`config.mk`:
```
export PLATFORM = ihp-sg13g2
export DESIGN_NAME = seg_scan_capture
export DESIGN_NICKNAME = d
export VERILOG_FILES = /design/src/rtl/seg_scan_capture.sv
export SDC_FILE = /design/constraint.sdc
export NUM_CORES = 1
export LEC_CHECK = 0
export ABC_AREA = 1
export BUFFER_PORTS_ARGS = -buffer_cell sg13g2_buf_2
export CAP_MARGIN = 25
export CORE_ASPECT_RATIO = 1.2
export CORE_MARGIN = 35
export CORE_UTILIZATION = 45
export CTS_CLUSTER_SIZE = 4
export DETAILED_ROUTE_END_ITERATION = 7
export GPL_TIMING_DRIVEN = 0
export MAX_ROUTING_LAYER = Metal4
export PLACE_DENSITY_LB_ADDON = 0.15
export SETUP_SLACK_MARGIN = 0.02
export SLEW_MARGIN = 40
export SYNTH_ARGS = -nofsm -noshare
export SYNTH_HDL_FRONTEND = slang
export SYNTH_SLANG_ARGS = --single-unit
export TNS_END_PERCENT = 100
```
`constraint.sdc`:
```
create_clock -name clk -period 1.7 [get_ports clk]
set_input_delay 0.17 -clock clk [delete_from_list [all_inputs] [get_ports clk]]
set_output_delay 0.17 -clock clk [all_outputs]
set_load 0.02 [all_outputs]
```
`src/rtl/seg_scan_capture.sv`:
```
// seg_scan_capture: reads a scanned 4-digit active-low 7-segment bus back
// into hex nibbles. A single-anode pattern must stay unchanged for
// STABLE_CYCLES registered samples before it is captured into its digit slot.
//
// Handshake: update is a one-cycle valid strobe with no ready. digits,
// digit_valid and digit_err already hold the new capture in the cycle that
// update is high. A display monitor cannot stall a display, so the consumer
// must sample on the strobe. frame_done is a one-cycle strobe with the same
// rule.
module seg_scan_capture #(
  parameter int STABLE_CYCLES = 4
) (
  input  logic        clk,
  input  logic        reset,
  input  logic [6:0]  seg_n,
  input  logic [3:0]  an_n,
  output logic [15:0] digits,
  output logic [3:0]  digit_valid,
  output logic [3:0]  digit_err,
  output logic        update,
  output logic        frame_done,
  output logic [1:0]  state_dbg
);

  typedef enum logic [1:0] {
    IDLE    = 2'd0,
    COUNT   = 2'd1,
    CAPTURE = 2'd2,
    HELD    = 2'd3
  } state_t;

  localparam logic [7:0] STABLE_TARGET = 8'(STABLE_CYCLES);

  state_t      state, state_next;
  logic [7:0]  cnt, cnt_next;
  logic [6:0]  cur_seg, prev_seg;
  logic [3:0]  cur_an, prev_an;
  logic [3:0]  an_sel;
  logic        one_hot;
  logic        changed;
  logic        capture;
  logic [1:0]  sel_idx;
  logic [4:0]  decoded;
  logic [3:0]  seen;

  // Reverse of the hex-to-segment table. bit 4 = legal, bits 3:0 = nibble.
  function automatic logic [4:0] decode_seg(input logic [6:0] s);
    logic [4:0] r;
    case (s)
      7'h01:   r = 5'h10;
      7'h4F:   r = 5'h11;
      7'h12:   r = 5'h12;
      7'h06:   r = 5'h13;
      7'h4C:   r = 5'h14;
      7'h24:   r = 5'h15;
      7'h20:   r = 5'h16;
      7'h0F:   r = 5'h17;
      7'h00:   r = 5'h18;
      7'h04:   r = 5'h19;
      7'h08:   r = 5'h1A;
      7'h60:   r = 5'h1B;
      7'h31:   r = 5'h1C;
      7'h42:   r = 5'h1D;
      7'h30:   r = 5'h1E;
      7'h38:   r = 5'h1F;
      default: r = 5'h00;
    endcase
    return r;
  endfunction

  // Register the pins once, and keep the previous sample for change detection.
  // The anode reset value is "no anode", so a hold across reset starts a fresh window.
  always_ff @(posedge clk or posedge reset) begin
    if (reset) begin
      cur_seg  <= 7'h7F;
      cur_an   <= 4'hF;
      prev_seg <= 7'h7F;
      prev_an  <= 4'hF;
    end else begin
      cur_seg  <= seg_n;
      cur_an   <= an_n;
      prev_seg <= cur_seg;
      prev_an  <= cur_an;
    end
  end

  // Decode the sampled anodes into a one-hot flag and a digit index.
  always_comb begin
    an_sel  = ~cur_an;
    one_hot = (an_sel != 4'd0) && ((an_sel & (an_sel - 4'd1)) == 4'd0);
    changed = (cur_seg != prev_seg) || (cur_an != prev_an);
    decoded = decode_seg(cur_seg);
    sel_idx = 2'd0;
    case (an_sel)
      4'b0010: sel_idx = 2'd1;
      4'b0100: sel_idx = 2'd2;
      4'b1000: sel_idx = 2'd3;
      default: sel_idx = 2'd0;
    endcase
  end

  // Next-state logic for the stability FSM.
  // A new window counts as 1. Reaching the target enters CAPTURE at the same
  // edge, so a capture lands exactly STABLE_CYCLES edges after the pins are sampled.
  always_comb begin
    state_next = state;
    cnt_next   = cnt;
    case (state)
      IDLE: begin
        cnt_next = 8'd0;
        if (one_hot) begin
          state_next = COUNT;
          cnt_next   = 8'd1;
        end
      end
      COUNT: begin
        if (!one_hot) begin
          state_next = IDLE;
          cnt_next   = 8'd0;
        end else if (changed) begin
          cnt_next = 8'd1;
        end else begin
          cnt_next = cnt + 8'd1;
        end
      end
      CAPTURE, HELD: begin
        state_next = HELD;
        if (changed) begin
          if (!one_hot) begin
            state_next = IDLE;
            cnt_next   = 8'd0;
          end else begin
            state_next = COUNT;
            cnt_next   = 8'd1;
          end
        end
      end
      default: begin
        state_next = IDLE;
        cnt_next   = 8'd0;
      end
    endcase
    if (state_next == COUNT && cnt_next == STABLE_TARGET) begin
      state_next = CAPTURE;
    end
    capture = (state_next == CAPTURE);
  end

  // State and counter registers.
  always_ff @(posedge clk or posedge reset) begin
    if (reset) begin
      state <= IDLE;
      cnt   <= 8'd0;
    end else begin
      state <= state_next;
      cnt   <= cnt_next;
    end
  end

  // Capture into the selected slot. An illegal pattern only flags the error.
  // seen clears when frame_done fires, and a capture in that same cycle is kept.
  always_ff @(posedge clk or posedge reset) begin
    if (reset) begin
      digits      <= 16'd0;
      digit_valid <= 4'd0;
      digit_err   <= 4'd0;
      seen        <= 4'd0;
      frame_done  <= 1'b0;
    end else begin
      frame_done <= (seen == 4'hF);
      seen       <= ((seen == 4'hF) ? 4'd0 : seen) |
                    (capture ? (4'd1 << sel_idx) : 4'd0);
      if (capture) begin
        if (decoded[4]) begin
          digits[{sel_idx, 2'b00} +: 4] <= decoded[3:0];
          digit_valid[sel_idx]          <= 1'b1;
          digit_err[sel_idx]            <= 1'b0;
        end else begin
          digit_err[sel_idx] <= 1'b1;
        end
      end
    end
  end

  assign update    = (state == CAPTURE);
  assign state_dbg = state;

endmodule

```
==> results of run 1 <==
==> cell usage after synthesis <==
cell      instances  area [um^2]
nor2_1           29        210.5
nand3_1          25        226.8
dfrbpq_1         61         2988
buf_8             1        23.59
nor3_2            2        32.66
a221oi_1          2        29.03
inv_1            49        266.7
nor2b_2           4        50.80
and3_1            1        12.70
a21oi_1           5        45.36
and2_1            2        18.14
nor2b_1          10        90.72
nor2_2            5        54.43
nand3b_1          1        12.70
nand2_1          87        631.4
nand2_2           3        32.66
nand2b_1          7        63.50
xor2_1            3        43.55
buf_4             1        14.52
nor4_1            2        21.77
nand4_1          16        174.2
nor3_1           13        117.9
xnor2_1          12        174.2
inv_2             2        14.52
a21o_1            1        12.70
o21ai_1          14        127.0
==> layer usage <==
layer   share of wire  vias up  global-route usage
Metal1              -     1479                   -
Metal2           0.58     1224              0.1237
Metal3           0.39       64             0.06769
Metal4          0.028        0                   0
Metal5              0        -                   -
==> worst register-to-register path, stage by stage, from the launching register on <==
cell,delay (ps)
dfrbpq_2,200
xnor2_1,100
nand2_2,80
nor2_2,100
nand3_1,150
nor2_2,100
nand2_2,80
nand2_2,40
nor2b_2,100
nand2_2,70
nor3_2,120
buf_4,130
buf_8,80
buf_16,70
buf_16,70
nand3_1,70
nand2_1,70
==> sequential cells by signal (all words and copies together) (netlist names) <==
signal / cells
cnt: 8
cur_an: 4
cur_seg: 7
digit_err: 4
digit_valid: 4
digits: 16
frame_done: 1
prev_an: 4
prev_seg: 7
seen: 4
state_dbg: 2
==> power by group through the flow <==
stage	sequential [mW]	combinational [mW]	clock, mW
5_1_grt	1.98	0.198	1.19
2_1_floorplan	1.99	0.0847	0
4_1_cts	1.98	0.166	1.13
3_5_place_dp	1.99	0.123	0
3_3_place_gp	1.99	0.114	0
6_report	1.98	0.179	1.10
==> worst max-delay path by stage <==
stage | cells past startpoint | slack (ps) | start | end
global route | 16 | -160 | cur_seg[5] | digits[15]
CTS | 15 | -20 | cur_an[0] | digit_err[2]
detailed placement | 16 | -580 | cur_seg[4] | digit_err[3]
finish | 16 | -40 | cur_seg[6] | digits[15]
floorplan | 11 | 150 | cur_seg[3] | digits[0]
global placement | 11 | -270 | cur_seg[3] | digits[3]
==> metrics by stage <==
step / cells / total power [mW] / hold slack (ps)
6_report: 501 / 3.260 / 213.1
3_5_place_dp: 411 / 2.113 / 233.0
2_1_floorplan: 358 / 2.073 / 220.2
3_3_place_gp: 398 / 2.109 / 239.3
5_1_grt: 501 / 3.361 / 218.8
4_1_cts: 484 / 3.269 / 214.7
==> timing repair <==
item,CTS,global route
hold buffers,11,0
endpoints found under the hold margin,11,0
setup buffers,58,18
pin swaps,19,19
setup endpoints to repair,30,30
resized for setup,44,24
==> cells by family after synthesis <==
kind of cell / count (synthesis)
flops: 61
simple gates: 207
buf+inv: 53
compound gates: 22
xor+xnor: 15
==> layout make-up <==
| cell class | instances | area [um^2] |
|---|---|---|
| flip-flops and latches | 61 | 3017 |
| plain buffers | 2 | 59.88 |
| inverters | 51 | 288.5 |
| repair buffers | 123 | 1185 |
| clock buffers | 17 | 391.9 |
| fillers | 608 | 4453 |
| clock inverters | 3 | 16.33 |
| multi-input cells | 244 | 2344 |
==> reports/metrics.yaml, run 1 <==
cp_cell_sequence: "xnor2_1 -> nand2_2 -> nor2_2 -> nand3_1 -> nor2_2 -> nand2_2 -> nand2_2 -> nor2b_2 -> nand2_2 -> nor3_2 -> buf_4 -> buf_8 -> buf_16 -> buf_16 -> nand3_1 -> nand2_1"
area_delta_synth_final_pct: 33.01
grt_pass1_wl_um: 16990
cts_tree: "done"
cp.required_ps: 1910
synth_comb_area_leader: "simple AND/OR/NAND/NOR gates"
wire_per_inst_um: 22.03
place_ws_ps: -584.4
rsz0062_at_grt: "true"
placed_cell_area_um2: 5948
fin_nets: 513
drive_above_1_share: 0.2794
p_int_mw: 2.753
maxSlewViolCount: 0
crit_path_frequent_cell: "nand2_2"
cts_buffers: 17
regToRegEndpoint: "digits[15]"
reg2regPathDepth: 16
setup_viol: 11
grt_start_max_net_pins: 17
synth-compound-area-share: 0.03900
core_area_um2: 11760
antenna_found_initial: 0
start_util: 0.4670
crit_path_start_kind: "register"
metal4_wirelength_um: 309
power.share.switching: 0.1556
antenna_left: 0
synthXorXnorAreaFrac: 0.03966
wirelength_um: 11040
synth_area_um2: 5490
r2r_setup_slack_ps: -40
metal2Wirelength_um: 6396
die_h_um: 191
status: "complete, but fails checks"
syn-num-nets: 371
clk_pin_slew_worst_paths_ps: 30
violations: "max-fanout violations, negative setup slack"
cts.sinks: 61
tapCellCount: 0
yosys_register_bits: 61
crit_type: "register to register"
grt_use_total: 0.06411
drv_fanout: 1
cp_slowest_stage_delay_ps: 200
cts_max_level: 4
die_x_um: 170.8
clockBufferDepth: 2
finClkSkew_ps: 4.686
seq_power_share: 0.606
dp_hpwl_um: 7910
grt_pass1_vias: 2742
route.detailed.drc: 0
final_util: 0.6212
vias_per_cell: 5.523
grt_overflow: 0
path_delay_family: "simple AND/OR/NAND/NOR gates"
hold_path_class: "primary input to asynchronous set/reset pin"
crit_arrival_ps: 1940
p_sw_uw: 507.3
p_clk_frac: 0.339
synth_simple_gate_area_frac: 0.3189
max_freq_ghz: 0.5762
muxShareOfSynthArea: 0
layout_setup_ws_ps: -35.57
io_pins: 41
syn_area_per_cell_um2: 15.34
worstMarginPinSlew_ps: 604.3
fin_crit_ps: 1736
ys_types: 26
combPwrFrac: 0.055
hold_violations: 0
metal3_length_um: 4333
powerDensity_nw_per_um2: 446.4
end_kind: "register"
syn_inst: 358
fin_area_um2: 7303
critPathBufInv: 4
place_congestion: 0.5989
vdd_ir_drop_max_mv: 6.076
final_cell_mix: "nand2_1, buf_1, inv_1"
reg2reg_from: "cur_seg[6]"
slew_headroom: 0.7590
dr_total_vias: 2767
io_buffer_count: 40
root_buffer: "buf_4"
post-route-period-util: 1.021
drv_cap: 0
p_leak_nw: 328.0
dieArea_um2: 32630
ys_seq_area_frac: 0.5443
drtIter0Drc: 127
final_common_cell: "nand2_1"
clk_latency_ps: 330
cp_max_fo: 8
tns_ps: -191.1
slowest_stage: "dfrbpq_2"
drtPass1Iterations: 4
ys_warn_count: 1
num_rows: 31
diodes: 0
Note: power is estimated with default switching activity, not from simulation.
==> run 2, diff against run 1 <==
--- a/config.mk
+++ b/config.mk
@@ -9,8 +9,8 @@
 export BUFFER_PORTS_ARGS = -buffer_cell sg13g2_buf_2
 export CAP_MARGIN = 25
 export CORE_ASPECT_RATIO = 1.2
-export CORE_MARGIN = 35
-export CORE_UTILIZATION = 45
+export CORE_MARGIN = 25
+export CORE_UTILIZATION = 48
 export CTS_CLUSTER_SIZE = 4
 export DETAILED_ROUTE_END_ITERATION = 7
 export GPL_TIMING_DRIVEN = 0
@@ -21,4 +21,4 @@
 export SYNTH_ARGS = -nofsm -noshare
 export SYNTH_HDL_FRONTEND = slang
 export SYNTH_SLANG_ARGS = --single-unit
-export TNS_END_PERCENT = 100
+export TNS_END_PERCENT = 50
==> reports/metrics.yaml, run 2 (same netlist as run 1, synthesis figures left out) <==
status: "complete, but fails checks"
violations: "max-fanout violations, negative setup slack"
grt_pass1_vias: 2745
layout.area.seq_um2: 3010
hold_path_class: "register to register"
fin_area_um2: 7116
wirelength_um: 10440
multi_input_area_um2: 2304
drv_cap: 0
num_rows: 30
wire_per_inst_um: 21.43
hold_violations: 0
grt_use_total: 0.08419
io_buffer_count: 40
largest_reg_flops: 16
grt_start_max_net_pins: 17
powerDensity_nw_per_um2: 457.6
end_kind: "register"
antenna_found_initial: 0
post-route-period-util: 1.039
r2r_setup_slack_ps: -70
largestRegisters: "digits: 16 flops, cnt: 8 flops"
drive_above_1_share: 0.2628
path_delay_family: "simple AND/OR/NAND/NOR gates"
drtPass1Iterations: 4
regMostFlops: "digits"
placed_cell_area_um2: 5955
cp_slowest_stage_delay_ps: 210
vias_per_cell: 5.485
core_area_um2: 11000
cts_tree: "done"
antenna_left: 0
layout_setup_ws_ps: -65.57
finClkSkew_ps: 7.219
cts_buffers: 17
final_common_cell: "nand2_1"
place_congestion: 0.6094
dr_total_vias: 2671
fin_nets: 499
area_delta_synth_final_pct: 29.61
dp_hpwl_um: 7472
fill_cells: 551
start_util: 0.4993
p_total_mw: 3.256
max_freq_ghz: 0.5664
dieArea_um2: 24680
cp_cell_sequence: "nor2_2 -> inv_1 -> nand3_1 -> nor2b_2 -> buf_1 -> nor3_2 -> buf_2 -> nand3_1 -> nand2_1 -> nor2_2 -> nand2_2 -> nor3_2 -> buf_4 -> buf_8 -> buf_16 -> buf_16 -> nand2_1 -> o21ai_1"
rsz0062_at_grt: "true"
die_h_um: 167.2
die_x_um: 147.6
route.detailed.drc: 0
crit_type: "register to register"
clk_pin_slew_worst_paths_ps: 30
tapCellCount: 0
drv_fanout: 1
crit_arrival_ps: 1970
p_leak_nw: 292.2
setup_viol: 18
final_cell_mix: "nand2_1, inv_1, dfrbpq_1"
cts_max_level: 4
grt_pass1_wl_um: 16780
slowest_stage: "dfrbpq_2"
critPathBufInv: 7
diodes: 0
grt_overflow: 0
io_pins: 41
root_buffer: "buf_4"
cp_max_fo: 8
cts.sinks: 61
crit_path_start_kind: "register"
maxSlewViolCount: 0
clk_latency_ps: 330
vdd_ir_drop_max_mv: 7.100
cp.required_ps: 1900
slew_headroom: 0.7535
drtIter0Drc: 190
worstMarginPinSlew_ps: 618.1
fin_crit_ps: 1766
clockBufferDepth: 2
run 2: cell types whose count changed in the layout (fill, tap and decap cells not counted), sizes merged:
cell | previous run | this run
buf | 131 | 117
run 2: routing by layer:
layer,track usage,wire [um],vias to the layer above
Metal5,-,0,-
Metal4,0,238,0
Metal3,0.08947,4115,51
Metal2,0.1616,6084,1158
Metal1,-,-,1462
run 2: area by class of cell:
cell class              instances  area share
flip-flops and latches         61      0.4230
multi-input cells             244      0.3238
repair buffers                109      0.1474
clock buffers                  17     0.05507
inverters                      51     0.04003
plain buffers                   2    0.008414
clock inverters                 3    0.002295
run 2: report_power, final:
group,internal (mW),switching [mW]
logic,0.0707,0.0966
registers,1.96,0.0171
clock network,0.713,0.400
run 2: worst register-to-register path: stages (launching register included):
cell,delay [ps]
dfrbpq_2,210
nor2_2,70
inv_1,60
nand3_1,60
nor2b_2,140
buf_1,100
nor3_2,50
buf_2,110
nand3_1,70
nand2_1,70
nor2_2,80
nand2_2,60
nor3_2,120
buf_4,130
buf_8,80
buf_16,70
buf_16,70
nand2_1,50
o21ai_1,60
run 2: through the flow:
step                  util  setup slack (ps)  setup TNS [ps]  cells  hold WS (ps)
finish              0.6472            -65.57          -671.5    487         228.8
global route        0.6472            -227.0           -4951    487         231.1
CTS                 0.6348             9.803               0    475         228.9
detailed placement  0.5416            -588.3          -10310    412         229.1
global placement    0.5323            -257.6          -17070    398         234.1
floorplan                -             152.2               0    358         220.2
run 2: worst paths after layout:
check | to | cells past startpoint | from
hold reg to reg | prev_seg[5] | 0 | cur_seg[5]
setup reg to reg | seen[3] | 18 | cur_an[1]
setup / recovery | seen[3] | 18 | cur_an[1]
min in group asynchronous | state_dbg[0] | 4 | reset
hold / removal | prev_seg[5] | 0 | cur_seg[5]
max in group asynchronous | cur_seg[2] | 4 | reset
run 2: timing repair:
action / in CTS / in global routing
hold buffers: 11 / 0
endpoints found under the hold margin: 11 / 0
pin swaps: 20 / 11
setup buffers: 34 / 12
gates resized for setup: 44 / 13
endpoints found under the setup margin: 30 / 30
